## config.mk

```make
export PLATFORM = ihp-sg13g2
export DESIGN_NAME = enemy_wave_ctrl
export DESIGN_NICKNAME = d
export VERILOG_FILES = /design/src/rtl/enemy_wave_ctrl.sv
export SDC_FILE = /design/constraint.sdc
export NUM_CORES = 1
export LEC_CHECK = 0
export BUFFER_PORTS_ARGS = -buffer_cell sg13g2_buf_2
export CAP_MARGIN = 20
export CORE_AREA = 20 20 115 141
export DETAILED_ROUTE_END_ITERATION = 12
export DIE_AREA = 0 0 135 161
export PLACE_DENSITY = 0.72
export SETUP_SLACK_MARGIN = 0.1
export SLEW_MARGIN = 10
export SYNTH_ARGS = -nofsm -noshare
export SYNTH_HDL_FRONTEND = slang
export SYNTH_SLANG_ARGS = --single-unit
```

## constraint.sdc

```tcl
create_clock -name clk -period 1.5 [get_ports clk]
set_input_delay 0.075 -clock clk [delete_from_list [all_inputs] [get_ports clk]]
set_output_delay 0.075 -clock clk [all_outputs]
set_load 0.05 [all_outputs]
```

## src/rtl/enemy_wave_ctrl.sv

```systemverilog
// Enemy wave scheduler: staged release, kill tracking, shared LFSR arbiter.
// Optional difficulty ramp enabled by ENEMY_WAVE_SPEEDUP_EN.
module enemy_wave_ctrl #(
  parameter int          NUM_ENEMIES    = 4,
  parameter int          RELEASE_FRAMES = 30,
  parameter int          CLEAR_FRAMES   = 60,
  parameter logic [15:0] LFSR_SEED      = 16'hACE1
) (
  input  logic                   clk,
  input  logic                   resetN,
  input  logic                   startOfFrame,
  input  logic                   game_on,
  input  logic [NUM_ENEMIES-1:0] kill_req,
  input  logic [NUM_ENEMIES-1:0] dir_req,
  output logic [NUM_ENEMIES-1:0] enemy_go,
  output logic [NUM_ENEMIES-1:0] enemy_alive,
  output logic [NUM_ENEMIES-1:0] dir_grant,
  output logic [2:0]             random_num,
  output logic [3:0]             alive_count,
  output logic                   wave_clear,
  output logic [1:0]             speed_level
);

  localparam int N  = NUM_ENEMIES;
  localparam int PW = $clog2(NUM_ENEMIES);
  localparam logic [N-1:0] ONES     = {N{1'b1}};
  localparam logic [3:0]   FULL_CNT = 4'(NUM_ENEMIES);
  localparam logic [2:0]   REL_LAST = 3'(NUM_ENEMIES - 1);
  localparam logic [7:0]   REL_TOP  = 8'(RELEASE_FRAMES - 1);
  localparam logic [7:0]   CLR_TOP  = 8'(CLEAR_FRAMES - 1);

  typedef enum logic [1:0] {IDLE, RELEASE, RUN, CLEAR} state_e;

  state_e         state_q, state_d;
  logic [N-1:0]   go_q, go_d;
  logic [N-1:0]   alive_q, alive_d;
  logic [N-1:0]   gnt_q, gnt_d;
  logic [2:0]     rnd_q, rnd_d;
  logic [3:0]     cnt_q, cnt_d;
  logic           clr_q, clr_d;
  logic [15:0]    lfsr_q, lfsr_d;
  logic [PW-1:0]  rr_q, rr_d;
  logic [7:0]     frame_q, frame_d;
  logic [2:0]     rel_q, rel_d;
  logic [N-1:0]   kvalid, elig;
  logic [3:0]     kcnt;
  logic           rel_tick, rel_done, clr_done, found;

  assign kvalid   = kill_req & go_q & alive_q;
  assign rel_tick = startOfFrame && (frame_q == REL_TOP);
  assign rel_done = rel_tick && (rel_q == REL_LAST);
  assign clr_done = startOfFrame && (frame_q == CLR_TOP);
  assign lfsr_d   = lfsr_q[0] ? ((lfsr_q >> 1) ^ 16'hB400) : (lfsr_q >> 1);

  always_comb begin
    kcnt = 4'd0;
    for (int i = 0; i < N; i++) kcnt = kcnt + 4'(kvalid[i]);
  end

  always_ff @(posedge clk or negedge resetN) begin
    if (!resetN) state_q <= IDLE;
    else         state_q <= state_d;
  end

  always_comb begin
    state_d = state_q;
    if (!game_on) state_d = IDLE;
    else begin
      unique case (state_q)
        IDLE:    state_d = RELEASE;
        RELEASE: if (rel_done) state_d = RUN;
        RUN:     if (cnt_q == 4'd0) state_d = CLEAR;
        CLEAR:   if (clr_done) state_d = RELEASE;
        default: state_d = IDLE;
      endcase
    end
  end

  always_comb begin
    go_d    = go_q & ~kvalid;
    alive_d = alive_q & ~kvalid;
    cnt_d   = cnt_q - kcnt;
    frame_d = frame_q;
    rel_d   = rel_q;
    clr_d   = 1'b0;
    if (!game_on) begin
      go_d    = '0;
      alive_d = ONES;
      cnt_d   = FULL_CNT;
      frame_d = 8'd0;
      rel_d   = 3'd0;
    end else begin
      unique case (state_q)
        IDLE: begin
          go_d    = N'(1);
          alive_d = ONES;
          cnt_d   = FULL_CNT;
          frame_d = 8'd0;
          rel_d   = 3'd1;
        end
        RELEASE: begin
          if (rel_tick) begin
            for (int i = 0; i < N; i++)
              if (rel_q == 3'(i)) go_d[i] = 1'b1;
            rel_d   = rel_q + 3'd1;
            frame_d = 8'd0;
          end else if (startOfFrame && frame_q != 8'hFF) begin
            frame_d = frame_q + 8'd1;
          end
        end
        RUN: begin
          if (cnt_q == 4'd0) begin
            go_d    = '0;
            clr_d   = 1'b1;
            frame_d = 8'd0;
          end
        end
        CLEAR: begin
          if (clr_done) begin
            go_d    = N'(1);
            alive_d = ONES;
            cnt_d   = FULL_CNT;
            frame_d = 8'd0;
            rel_d   = 3'd1;
          end else if (startOfFrame && frame_q != 8'hFF) begin
            frame_d = frame_q + 8'd1;
          end
        end
        default: ;
      endcase
    end
  end

  // Killed requesters and last cycle's winner are masked out immediately
  always_comb begin
    elig  = dir_req & go_q & alive_q & ~kvalid & ~gnt_q;
    gnt_d = '0;
    rr_d  = rr_q;
    found = 1'b0;
    for (int k = 0; k < N; k++) begin
      if (!found && elig[(int'(rr_q) + k) % N]) begin
        found = 1'b1;
        gnt_d[(int'(rr_q) + k) % N] = 1'b1;
        rr_d = PW'((int'(rr_q) + k + 1) % N);
      end
    end
    if (!game_on) begin
      gnt_d = '0;
      rr_d  = rr_q;
    end
    rnd_d = (gnt_d != '0) ? lfsr_q[2:0] : 3'd0;
  end

  always_ff @(posedge clk or negedge resetN) begin
    if (!resetN) begin
      go_q    <= '0;
      alive_q <= ONES;
      gnt_q   <= '0;
      rnd_q   <= 3'd0;
      cnt_q   <= FULL_CNT;
      clr_q   <= 1'b0;
      lfsr_q  <= LFSR_SEED;
      rr_q    <= '0;
      frame_q <= 8'd0;
      rel_q   <= 3'd0;
    end else begin
      go_q    <= go_d;
      alive_q <= alive_d;
      gnt_q   <= gnt_d;
      rnd_q   <= rnd_d;
      cnt_q   <= cnt_d;
      clr_q   <= clr_d;
      lfsr_q  <= lfsr_d;
      rr_q    <= rr_d;
      frame_q <= frame_d;
      rel_q   <= rel_d;
    end
  end

`ifdef ENEMY_WAVE_SPEEDUP_EN
  logic [1:0] spd_q, spd_d;

  always_comb begin
    spd_d = spd_q;
    if (!game_on || state_q == IDLE) spd_d = 2'd0;
    else if (clr_d && spd_q != 2'd3) spd_d = spd_q + 2'd1;
  end

  always_ff @(posedge clk or negedge resetN) begin
    if (!resetN) spd_q <= 2'd0;
    else         spd_q <= spd_d;
  end

  assign speed_level = spd_q;
`else
  assign speed_level = 2'd0;
`endif

  assign enemy_go    = go_q;
  assign enemy_alive = alive_q;
  assign dir_grant   = gnt_q;
  assign random_num  = rnd_q;
  assign alive_count = cnt_q;
  assign wave_clear  = clr_q;

endmodule

```

* After elaboration in Yosys (flattened, before gate mapping)
Cells that the tools add are included.
Storage, ports and cells: input port bits 12, bits in registers 51
Operators by class: equality and inequality tests 14, add/subtract/negate cells 12, bitwise gates (word level) 17, mux-type cells 66, magnitude comparators 8, reductions and logical operators 25
Operators with widths (count):
- 4-bit 2-to-1 mux | 13
- 8-bit 2-to-1 mux | 5
- 4-bit bitwise AND | 8
- 8-bit one-hot mux with 4 select lines | 1
- 1-bit 2-to-1 mux | 21
- 16-bit 2-to-1 mux | 1
- 2-bit 2-to-1 mux | 8
- 4-bit one-hot mux with 2 select lines | 2
- 4-bit one-hot mux with 4 select lines | 1
- 3-bit by 4-bit < comparator with 1-bit output (second input constant) | 3
- 3-bit 2-to-1 mux | 4
- 3-bit != test (second input constant) | 4
- 4-bit bitwise OR | 3
- 1-bit logical AND | 11
- 3-bit by 1-bit greater-or-equal comparator with 1-bit output (second input constant) | 3
- 3-bit one-hot mux with 3 select lines | 1
- 2-bit by 1-bit adder with 2-bit output (second input constant) | 4
- 8-bit by 1-bit adder with 8-bit output (second input constant) | 1
- 1-bit binary-select mux with 2-bit select | 4
- 1-bit demux with 2-bit select | 4
- 8-bit by 5-bit equality test with 1-bit output (second input constant) | 1
- 8-bit by 6-bit equality test with 1-bit output (second input constant) | 1
- 8-bit != test (second input constant) | 1
- 4-bit inverter | 2
- other kinds (24) | 35

* Logic depth before layout (Yosys ltp)
Gate-level depths: netlist of the first run.
depth after elaboration 20, gate-level depth with buffers 7, gate-level depth less buffers 6

* Worst setup path before layout of the first run
Ideal clock, no wire load.
path type register to register, start register go_q[1] (netlist: enemy_go[1]), end register rr_q[0], cell stages (with the launch flop) 7, period minus slack after synthesis 1.219 ns, library setup time 0.127 ns, slack 0.281 ns, required time 1.373 ns, buffers on the path 0, arrival time 1.093 ns, cells stage by stage dfrbpq_1 > inv_2 > nor4_2 > nand3b_1 > nand4_1 > or2_1 > a22oi_1
Between the ends: cells in the longest elaborated chain, start to end 18, elaborated cells on any way between the ends 32
RTL lines:
- from (decl) | line 35 | logic [N-1:0] go_q, go_d;
- from (signal assigned) | line 167 | go_q <= go_d;
- 4-bit bitwise AND (2 in a row) | line 49 | assign kvalid = kill_req & go_q & alive_q;
- 4-bit inverter | line 136 | elig = dir_req & go_q & alive_q & ~kvalid & ~gnt_q;
- 4-bit bitwise AND (*) (2 in a row) | line 136
- 1-bit binary-select mux with 2-bit select | line 141 | if (!found && elig[(int'(rr_q) + k) % N]) begin
- 1-bit 2-to-1 mux (not written as such) | line 141
- 1-bit 2-to-1 mux | line 141
- 1-bit zero test | line 141
- 1-bit logical AND | line 141
- 1-bit 2-to-1 mux | line 141
- 1-bit zero test | line 141
- 1-bit logical AND | line 141
- 1-bit 2-to-1 mux | line 141
- 1-bit zero test | line 141
- 1-bit logical AND | line 141
- 4-bit nonzero test (no source line)
- 2-bit AND reduction (no source line)
- to (signal assigned) | line 174 | rr_q <= rr_d;
- to (decl) | line 42 | logic [PW-1:0] rr_q, rr_d;
Every way passes the cells marked *; elsewhere a longest branch is shown, timed or not. The select of a mux whose other input is x is not followed. A chain may end at the register's enable or synchronous reset.

* Worst setup path in the final report of the first run
start register go_q[3] (netlist: enemy_go[3]), end register cnt_q[1] (netlist: alive_count[1])
Between the ends: cells in the longest elaborated chain, start to end 7
RTL lines:
- 4-bit bitwise AND (*) (2 in a row) | line 49
- 3-bit by 1-bit adder with 4-bit output (*) | line 57 | for (int i = 0; i < N; i++) kcnt = kcnt + 4'(kvalid[i]);
- 4-bit subtractor (*) | line 82 | cnt_d = cnt_q - kcnt;
- 4-bit 2-to-1 mux | line 119 | if (clr_done) begin
- 4-bit one-hot mux with 2 select lines (*) | line 93 | unique case (state_q)
- 4-bit 2-to-1 mux (*) | line 86 | if (!game_on) begin
- via cnt_d[1] | line 39 | logic [3:0] cnt_q, cnt_d;
- to (signal assigned) | line 171 | cnt_q <= cnt_d;
- to (decl) | line 39
Mark *: on every way through the listed nets, which the timed path passes. The rest lies on a longest branch.

==> out/qor.txt, run 1 <==
die area = 21700 sq um
first-pass GRT wire length = 13700 um
CTS tree = built
Reg clk slew, reported paths = 0.05 ns
CTS sink count = 51
CP max FO = 8
Synth area leaders = dfrbpq_1 (51%), nor2_1 (5.2%), o21ai_1 (4.3%)
PwrDens = 486 nW/um^2
reg2reg start = enemy_go[3]
post-synth cell types = 33
RSZ-0062 raised after global routing = no
die span in y = 161 um
WL Metal3 = 3420 um
Post-route DRC = 0
pins over their fanout limit = 0
share of cells above drive strength 1 = 0.145
Critical Path End Type = flop
CTS Buf Count = 9
vias in the first global route = 2278
WP data required = 1.61 ns
Post-Syn Area per Cell = 16.0 sq um
R2R depth = 6
drt total wl = 8390 um
Hold/Removal Path Class = in -> async
r2r setup slk = 0.19 ns
post-route clock period utilization = 0.872
Final Skew = 0.00429 ns
largest net degree at the start of global routing = 9
top-count cell post-synth = dfrbpq_1
Slew @ Worst Pin = 0.333 ns
Peak VDD IR = 4080 uV
Longest Clk Path Bufs = 2
first drt pass iteration count = 4
CTS H-tree lvls = 3
antenna violations before repair = 0
final setup violation count = 0
CTS root buf = buf_4
diode count = 0
GPL Wtd Cong = 0.468
Startpoint Class = flop
Worst Path Arrival = 1.42 ns
r2r endpoint = alive_count[1]
post-DP HPWL = 6540 um
overall power = 2.61 mW
Yosys reg bits = 51
status = completed
Mapped Area = 4900 sq um
Core ar. = 11100 sq um
initial drt markers = 67
tap cell count = 0
Total GRT Usage = 0.0555
top cells by count, synth = dfrbpq_1 (51), nor2_1 (35), inv_1 (24)
max_cap viols = 0
# hold bufs at CTS = 0
Hold Slack = 0.0702 ns
Yosys top cell area share = 0.510
DR vias = 2259
Relative slew margins = 0.867
cell taking the most area after synthesis = dfrbpq_1
Seq/Total Area, Yosys = 0.510
final hold viol count = 0
Metal2 WL = 4700 um
Fmax achieved = 0.764 GHz
IO Count = 34
setup TNS = 0 ns
nets@finish = 368
top_reg_cell synth = dfrbpq_1
routed len/inst = 23.4 um
static leakage = 375 nW
Ys Warns = 1
fin util = 0.485
Skew-Pair Late Insertion Delay = 0.23 ns
Mapped Cells = 307
die width = 135 um
Min Clock Period, post-route = 1.31 ns
max-slew violations = 0
Starting Density = 0.442
post-DR vias/cell = 6.29
Routed Metal4 length = 268 um
area grow syn2layout = 9.67%
Fillers = 661
grt ovf = 0
# rows = 31
PortBufs = 31
kind of critical path = reg -> reg
ANT nets after route = 0
[layer usage]
metal   GRT usage  share of wire  up-vias
Metal1          -              -     1190
Metal4   0.000640          0.032        0
Metal2      0.150           0.56     1024
Metal3     0.0792           0.41       45
Metal5          0              0        -
[power breakdown]
part           internal, mW  switching [mW]
registers              1.84          0.0265
logic                0.0642           0.149
clock network         0.231           0.297
total                  2.14           0.472
[critical path, stage by stage (launching register included)]
cell and delay (ns):
dfrbpq_1 0.23, nand3b_1 0.30, nor2_2 0.18, nor3_1 0.08, o21ai_1 0.10, nand4_1 0.14, mux2_1 0.16
[layout make-up]
class                      instances  area, sq um  share of cell area
sequential                        51         2500               0.465
tie                                2         14.5             0.00270
clock inverter                     5         27.2             0.00507
multi-input combinational        216         2140               0.397
timing repair buffer              51          428              0.0797
inverter                          25          138              0.0257
clock buffer                       9          131              0.0243
[state kept, by name, indices dropped and copies added, names as in the netlist]
| signal | cells |
|---|---|
| alive_count | 4 |
| dir_grant | 4 |
| enemy_alive | 4 |
| enemy_go | 4 |
| frame_q | 8 |
| lfsr_q | 16 |
| random_num | 3 |
| rel_q | 3 |
| rr_q | 2 |
| state_q | 2 |
| wave_clear | 1 |
[kinds of logic (layout without fill, tap and decap cells)]
logic type      Yosys count  count (layout)  synth area share
compound gates           60              60             0.121
mux                       2               2           0.00741
simple gates            141             141             0.267
xor+xnor                 13              13            0.0385
flops                    51              51             0.510
buf+inv                  39              90            0.0537
other cells               1               2           0.00148
[worst max-delay path by stage]
| stage | start | to | slack [ns] | depth (start not counted) |
|---|---|---|---|---|
| floorplan | enemy_go[1] | rr_q[0] | 0.28 | 6 |
| global placement | enemy_go[3] | alive_count[1] | 0.27 | 6 |
| detailed placement | enemy_go[3] | alive_count[1] | 0.22 | 6 |
| CTS | enemy_go[3] | alive_count[1] | 0.18 | 6 |
| global route | enemy_go[3] | alive_count[1] | 0.12 | 6 |
| finish | enemy_go[3] | alive_count[1] | 0.19 | 6 |
[cell usage in the layout, fill, tap and decap left out, drive strengths merged, types with 6 or more instances in the layout]
cell type  Yosys  layout
buf           14      60
dfrbpq        51      51
nor2          37      37
inv           25      30
o21ai         23      23
nand2         21      21
a21oi         21      21
nand3         12      12
nor3          12      12
and2          11      11
nand4         10      10
nand3b         9       9
a22oi          9       9
nor2b          9       9
xnor2          7       7
xor2           6       6
nand2b         6       6
[repair_timing]
| action | 4_1_cts | 5_1_grt |
|---|---|---|
| setup endpoints to repair | 0 | 1 |
| resized for setup | 0 | 1 |
| setup buffers | 0 | 3 |
[per-stage QoR]
stage | instance area, sq um | cells | setup WS, ns
2_1_floorplan | 4910 | 308 | 0.281
3_3_place_gp | 5190 | 342 | 0.273
3_5_place_dp | 5190 | 342 | 0.222
4_1_cts | 5350 | 356 | 0.184
5_1_grt | 5370 | 359 | 0.119
6_report | 5370 | 359 | 0.192
Power figures use the tool's default switching activity.
==> run 2: changes to the inputs <==
ABC_AREA = 1   (was default)
==> run 2 against run 1 <==
The flow now finishes with violations (setup timing). Core utilization rose by 7.3 points. Sequential power increased by 17%. Total power is 71% higher. Sequential share of layout area shrank 5.7 points. Clock skew is 0.0011 ns higher. Clock power up 2%. Critical endpoint is now rr_q[0]. Largest cell class unchanged. Highest routed layer unchanged.
==> out/qor.txt, run 2 <==
commonest non-fill, non-tap cells in the layout = buf_1 (70), inv_1 (55), nand2_2 (42), dfrbpq_1 (39)
Core ar. = 11100 sq um (unchanged)
post-route clock period utilization = 1.00 (+0.130)
WL Metal3 = 3680 um (+7.5%)
Longest Clk Path Bufs = 2 (unchanged)
Fillers = 621 (-6.1%)
kind of critical path = reg -> reg
static leakage = 339 nW (-9.8%)
post-DP HPWL = 6930 um (+5.9%)
status = complete, but fails checks
Slew @ Worst Pin = 0.257 ns (-0.0763 ns)
max_cap viols = 0 (unchanged)
PwrDens = 724 nW/um^2 (+49%)
cell taking the most area after synthesis = dfrbpq_1
nets@finish = 473 (+29%)
WP data required = 1.62 ns (about the same)
Yosys top cell area share = 0.510 (about the same)
Post-route DRC = 0 (unchanged)
first drt pass iteration count = 4 (unchanged)
die area = 21700 sq um (unchanged)
vias in the first global route = 2505 (+10%)
die width = 135 um (unchanged)
slowest stage cell on the critical path = dfrbpq_2
Post-Syn Area per Cell = 14.3 sq um (-10%)
max-slew violations = 0 (unchanged)
dpl ws = -0.0750 ns (-0.297 ns)
diode count = 0 (unchanged)
Min Clock Period, post-route = 1.50 ns (+0.195 ns)
PnR worst setup slack = -0.00310 ns (-0.195 ns)
Critical Path End Type = flop
CTS Buf Count = 9 (unchanged)
Reg clk slew, reported paths = 0.05 ns (about the same)
CTS H-tree lvls = 3 (unchanged)
Routed Metal4 length = 395 um (+47%)
Metal2 WL = 5440 um (+16%)
Skew-Pair Late Insertion Delay = 0.23 ns (about the same)
grt ovf = 0 (unchanged)
Starting Density = 0.442 (about the same)
most frequent CP cell = nand2_2
Mapped Cells = 343 (+12%)
antenna violations before repair = 0 (unchanged)
Hold/Removal Path Class = in -> async
die span in y = 161 um (unchanged)
commonest non-fill, non-tap cell in the layout = buf_1
Final Skew = 0.00539 ns (+0.00111 ns)
top-count cell post-synth = nand2_1
Relative slew margins = 0.897 (+0.0304)
Synth area leaders = dfrbpq_1 (51%), nand2_1 (9.5%), inv_1 (6.2%)
pins over their fanout limit = 0 (unchanged)
non-filler instance count after layout = 466 (+30%)
Fmax achieved = 0.665 GHz (-13%)
post-synth cell types = 27 (-18%)
Total GRT Usage = 0.0599 (+0.00436)
CTS root buf = buf_4
initial drt markers = 154 (+130%)
CP max FO = 5 (-3)
DP Cell Count = 405 (+18%)
area grow syn2layout = 26.1%
RSZ-0062 raised after global routing = yes
CP startpoint = enemy_alive[0]
Startpoint Class = flop
DR vias = 2588 (+15%)
routed len/inst = 20.4 um (-13%)
post-DR vias/cell = 5.55 (-12%)
largest registers = lfsr_q x16, frame_q x8
CP bufs+invs = 3 (+3)
top_reg_cell synth = dfrbpq_1
Yosys reg bits = 51 (unchanged)
Ys Warns = 1 (unchanged)
largest net degree at the start of global routing = 9 (unchanged)
most flop-heavy register = lfsr_q
# rows = 31 (unchanged)
multi-input logic area = 2150 sq um (+0.68%)
share of cells above drive strength 1 = 0.328 (+0.183)
CTS sink count = 51 (unchanged)
Worst Path Arrival = 1.62 ns (+0.20 ns)
IO Count = 34 (unchanged)
drt total wl = 9510 um (+13%)
final hold viol count = 0 (unchanged)
max reg flops = 16 (unchanged)
critical path's largest stage delay = 0.22 ns (-0.08 ns)
Seq/Total Area, Yosys = 0.510 (about the same)
Peak VDD IR = 6940 uV (+70%)
storage element area = 2520 sq um (+0.87%)
CTS tree = built
Hold Slack = 0.0476 ns (-0.0226 ns)
top cells by count, synth = nand2_1 (64), inv_1 (56), dfrbpq_1 (51)
failing checks = setup timing
first-pass GRT wire length = 14900 um (+8.5%)
critical-path cell list = inv_4, a21oi_2, nand2_1, nand2_1, nand2_2, nand2_2, nand2_2, buf_1, nand3_1, nand2_1, nor2_2, a21oi_2, nor2_2, nand3_1, buf_4, nand2_2, nand2_2, nand2_2
CP top delay family = simple AND/OR/NAND/NOR gates
Mapped Area = 4900 sq um (about the same)
final setup violation count = 1 (+1)
PortBufs = 31 (unchanged)
GPL Wtd Cong = 0.478 (+2.2%)
reg2reg start = enemy_alive[0]
tap cell count = 0 (unchanged)
ANT nets after route = 0 (unchanged)
[run 2: changes by cell type after synthesis, sizes merged, moves of 6 or more]
cell,previous run,this run
nand4,10,3
a22oi,9,2
a21oi,21,31
xnor2,7,1
inv,25,67
o21ai,23,9
nand2,21,79
nand3b,9,2
and2,11,2
nand3,12,25
buf,14,3
[run 2: kinds of logic (layout without fill, tap and decap cells)]
family	after synthesis	in the layout	synth area share
AOI/OAI and AO/OA	43	43	0.0858
xor gates and xnor gates	3	3	0.00888
buffers and inverters	70	192	0.0877
DFF	51	51	0.510
other	1	2	0.00148
and+or+nand+nor	175	175	0.306
[run 2: power breakdown]
group / switching (mW) / internal, mW
registers: 0.101 / 2.09
clock network: 0.294 / 0.246
logic: 1.10 / 0.641
total: 1.50 / 2.98
[run 2: per-stage QoR]
stage | util | area (sq um) | power [mW] | TNS (ns)
2_1_floorplan | - | 4930 | 3.18 | 0
3_3_place_gp | 0.492 | 5450 | 3.62 | -0.295
3_5_place_dp | 0.492 | 5450 | 3.65 | -0.356
4_1_cts | 0.543 | 6020 | 4.37 | 0
5_1_grt | 0.558 | 6180 | 4.72 | -0.741
6_report | 0.558 | 6180 | 4.47 | -0.00310
[run 2: worst register-to-register path: cells and delay by family (launching register included)]
family | cells | stage delay, ns
compound gates | 2 | 0.17
flops | 1 | 0.22
simple gates | 13 | 0.77
buf+inv | 3 | 0.23
[run 2: timing repair]
item,CTS,global route
cloned,0,0
pin swaps,14,17
gates resized for setup,31,28
setup endpoints to repair,8,16
setup buffers,39,6
hold buffers,0,0
[run 2: area by class of cell]
type | count | area share
sequential | 51 | 0.408
multi-input combinational | 221 | 0.348
timing repair buffer | 109 | 0.148
inverter | 67 | 0.0663
clock buffer | 11 | 0.0235
clock inverter | 5 | 0.00440
tie | 2 | 0.00235
[run 2: routing by layer]
metal / vias to the layer above / global-route usage / share of wire
Metal3: 69 / 0.0850 / 0.39
Metal1: 1360 / - / -
Metal4: 0 / 0.00299 / 0.042
Metal5: - / 0 / 0
Metal2: 1159 / 0.160 / 0.57
[run 2: path summary, 6_finish.rpt]
check | to | slack, ns | cells after the start
setup reg to reg | rr_q[0] | -0.003 | 18
max in group asynchronous | dir_grant[2] | 0.94 | 3
setup / recovery | rr_q[0] | -0.003 | 18
hold reg to reg | lfsr_q[6] | 0.20 | 0
hold / removal | lfsr_q[9] | 0.05 | 1
min in group clk | frame_q[0] | 0.06 | 3
==> run 3: changes to the inputs <==
GPL_TIMING_DRIVEN = 0   (was default)
SETUP_SLACK_MARGIN = 0.05   (was 0.1)
==> run 3 against run 2 <==
The run still ends with setup timing unresolved. Routed wire length fell by 3.9%. Worst hold slack improved by 0.016 ns. Core utilization fell by 2.1 points. Via count fell by 5.7%. Non-clock buffer count fell by 22. Flip-flop and latch count did not move. Combinational power barely moved. Die area did not move. Sequential power barely moved. Register-to-register slack got worse by 0.05 ns. First-iteration DRC count fell by 21%. Total power fell by 0.30%. Critical path type unchanged. Largest power group unchanged.
==> out/qor.txt, run 3 (synthesis results as in run 2) <==
pins over their fanout limit = 0 (unchanged)
Hold/Removal Path Class = in -> reg
placed instance area = 5260 sq um (-3.4%)
commonest non-fill, non-tap cells in the layout = inv_1 (58), buf_1 (51), nand2_1 (42), dfrbpq_1 (42), nand2_2 (37)
die width = 135 um (unchanged)
post-DP HPWL = 6520 um (-5.9%)
die area = 21700 sq um (unchanged)
storage element area = 2510 sq um (-0.22%)
setup TNS = -0.164 ns (-0.160 ns)
WP data required = 1.61 ns (about the same)
status = complete, but fails checks
static leakage = 351 nW (+3.7%)
Peak VDD IR = 5000 uV (-28%)
kind of critical path = reg -> reg
PortBufs = 31 (unchanged)
failing checks = setup timing
vias in the first global route = 2314 (-7.6%)
Post-route DRC = 0 (unchanged)
max reg flops = 16 (unchanged)
initial drt markers = 121 (-21%)
post-route design area = 5950 sq um (-3.8%)
grt ovf = 0 (unchanged)
Critical Path End Type = flop
Skew-Pair Late Insertion Delay = 0.23 ns (about the same)
max_cap viols = 0 (unchanged)
Longest Clk Path Bufs = 2 (unchanged)
Reg clk slew, reported paths = 0.05 ns (about the same)
area grow syn2layout = 21.4%
drt total wl = 9130 um (-3.9%)
# hold bufs at CTS = 0 (unchanged)
DR vias = 2440 (-5.7%)
CP max FO = 8 (+3)
ANT nets after route = 0 (unchanged)
max-slew violations = 0 (unchanged)
# rows = 31 (unchanged)
CTS sink count = 51 (unchanged)
Min Clock Period, post-route = 1.55 ns (+0.0471 ns)
PnR worst setup slack = -0.0502 ns (-0.0471 ns)
diode count = 0 (unchanged)
fin util = 0.537 (-0.0210)
largest net degree at the start of global routing = 9 (unchanged)
post-route clock period utilization = 1.03 (+0.0314)
antenna violations before repair = 0 (unchanged)
Fmax achieved = 0.645 GHz (-3.0%)
overall power = 4.46 mW (-0.30%)
Core ar. = 11100 sq um (unchanged)
Starting Density = 0.442 (unchanged)
commonest non-fill, non-tap cell in the layout = inv_1
non-filler instance count after layout = 442 (-5.2%)
Slew @ Worst Pin = 0.259 ns (+0.00194 ns)
nets@finish = 451 (-4.7%)
IO Count = 34 (unchanged)
most flop-heavy register = lfsr_q
final hold viol count = 0 (unchanged)
dpl ws = -0.330 ns (-0.255 ns)
first-pass GRT wire length = 14100 um (-5.7%)
final setup violation count = 5 (+4)
RSZ-0062 raised after global routing = yes
Worst Path Arrival = 1.66 ns (+0.04 ns)
CTS root buf = buf_4
tap cell count = 0 (unchanged)
CTS Buf Count = 9 (unchanged)
post-DR vias/cell = 5.52 (-0.60%)
share of cells above drive strength 1 = 0.301 (-0.0274)
Relative slew margins = 0.897 (about the same)
CTS H-tree lvls = 3 (unchanged)
Total GRT Usage = 0.0577 (-0.00220)
routed len/inst = 20.7 um (+1.3%)
multi-input logic area = 2110 sq um (-1.9%)
first drt pass iteration count = 4 (unchanged)
DP Cell Count = 384 (-5.2%)
CTS tree = built
Fillers = 627 (+0.97%)
PwrDens = 750 nW/um^2 (+3.6%)
GPL Wtd Cong = 0.470 (-1.6%)
Hold Slack = 0.0638 ns (+0.0161 ns)
largest registers = lfsr_q x16, frame_q x8
die span in y = 161 um (unchanged)
Startpoint Class = flop
Final Skew = 0.0103 ns (+0.00489 ns)
-- run 3: final timing paths --
check,from,endpoint,slack (ns),cells past startpoint
setup reg to reg,rr_q[0],rr_q[0],-0.05,18
hold / removal,game_on,dir_grant[1],0.06,3
max in group asynchronous,resetN,alive_count[2],0.72,4
setup / recovery,rr_q[0],rr_q[0],-0.05,18
hold reg to reg,lfsr_q[7],lfsr_q[6],0.19,0
min in group asynchronous,resetN,enemy_go[2],0.21,2
-- run 3: layout make-up --
class / count / area share
inverters: 67 / 0.0680
tie cells: 2 / 0.00244
flip-flops and latches: 51 / 0.423
clock buffers: 9 / 0.0220
multi-input cells: 221 / 0.355
clock inverters: 5 / 0.00457
repair buffers: 84 / 0.119
plain buffers: 3 / 0.00640
-- run 3: worst max-delay path: stages, from the launching register on --
cell	delay (ns)
dfrbpq_2	0.20
buf_8	0.08
buf_16	0.07
nor2_2	0.08
buf_1	0.08
buf_1	0.06
buf_1	0.06
buf_1	0.06
buf_1	0.06
buf_1	0.10
nand2_1	0.07
nand3_1	0.05
nand2_1	0.05
nand2_1	0.06
nand3_1	0.11
buf_2	0.13
nand2_2	0.04
nand2_2	0.04
nand2_1	0.03
-- run 3: per-layer routing --
layer   track usage  vias up  routed length (um)
Metal1            -     1312                   -
Metal2        0.150     1086                5090
Metal3       0.0876       42                3830
Metal4            0        0                 214
Metal5            0        -                   0
-- run 3: where the power goes --
part | internal (mW) | switching (mW) | total [mW]
logic | 0.649 | 1.11 | 1.76
clock network | 0.232 | 0.302 | 0.534
registers | 2.08 | 0.0846 | 2.17
total | 2.97 | 1.50 | 4.46
-- run 3: timing repair --
| action | in CTS | in global routing |
|---|---|---|
| gates cloned | 0 | 0 |
| setup endpoints to repair | 10 | 14 |
| setup buffers | 31 | 14 |
| gates resized for setup | 30 | 20 |
| pin swaps | 16 | 20 |
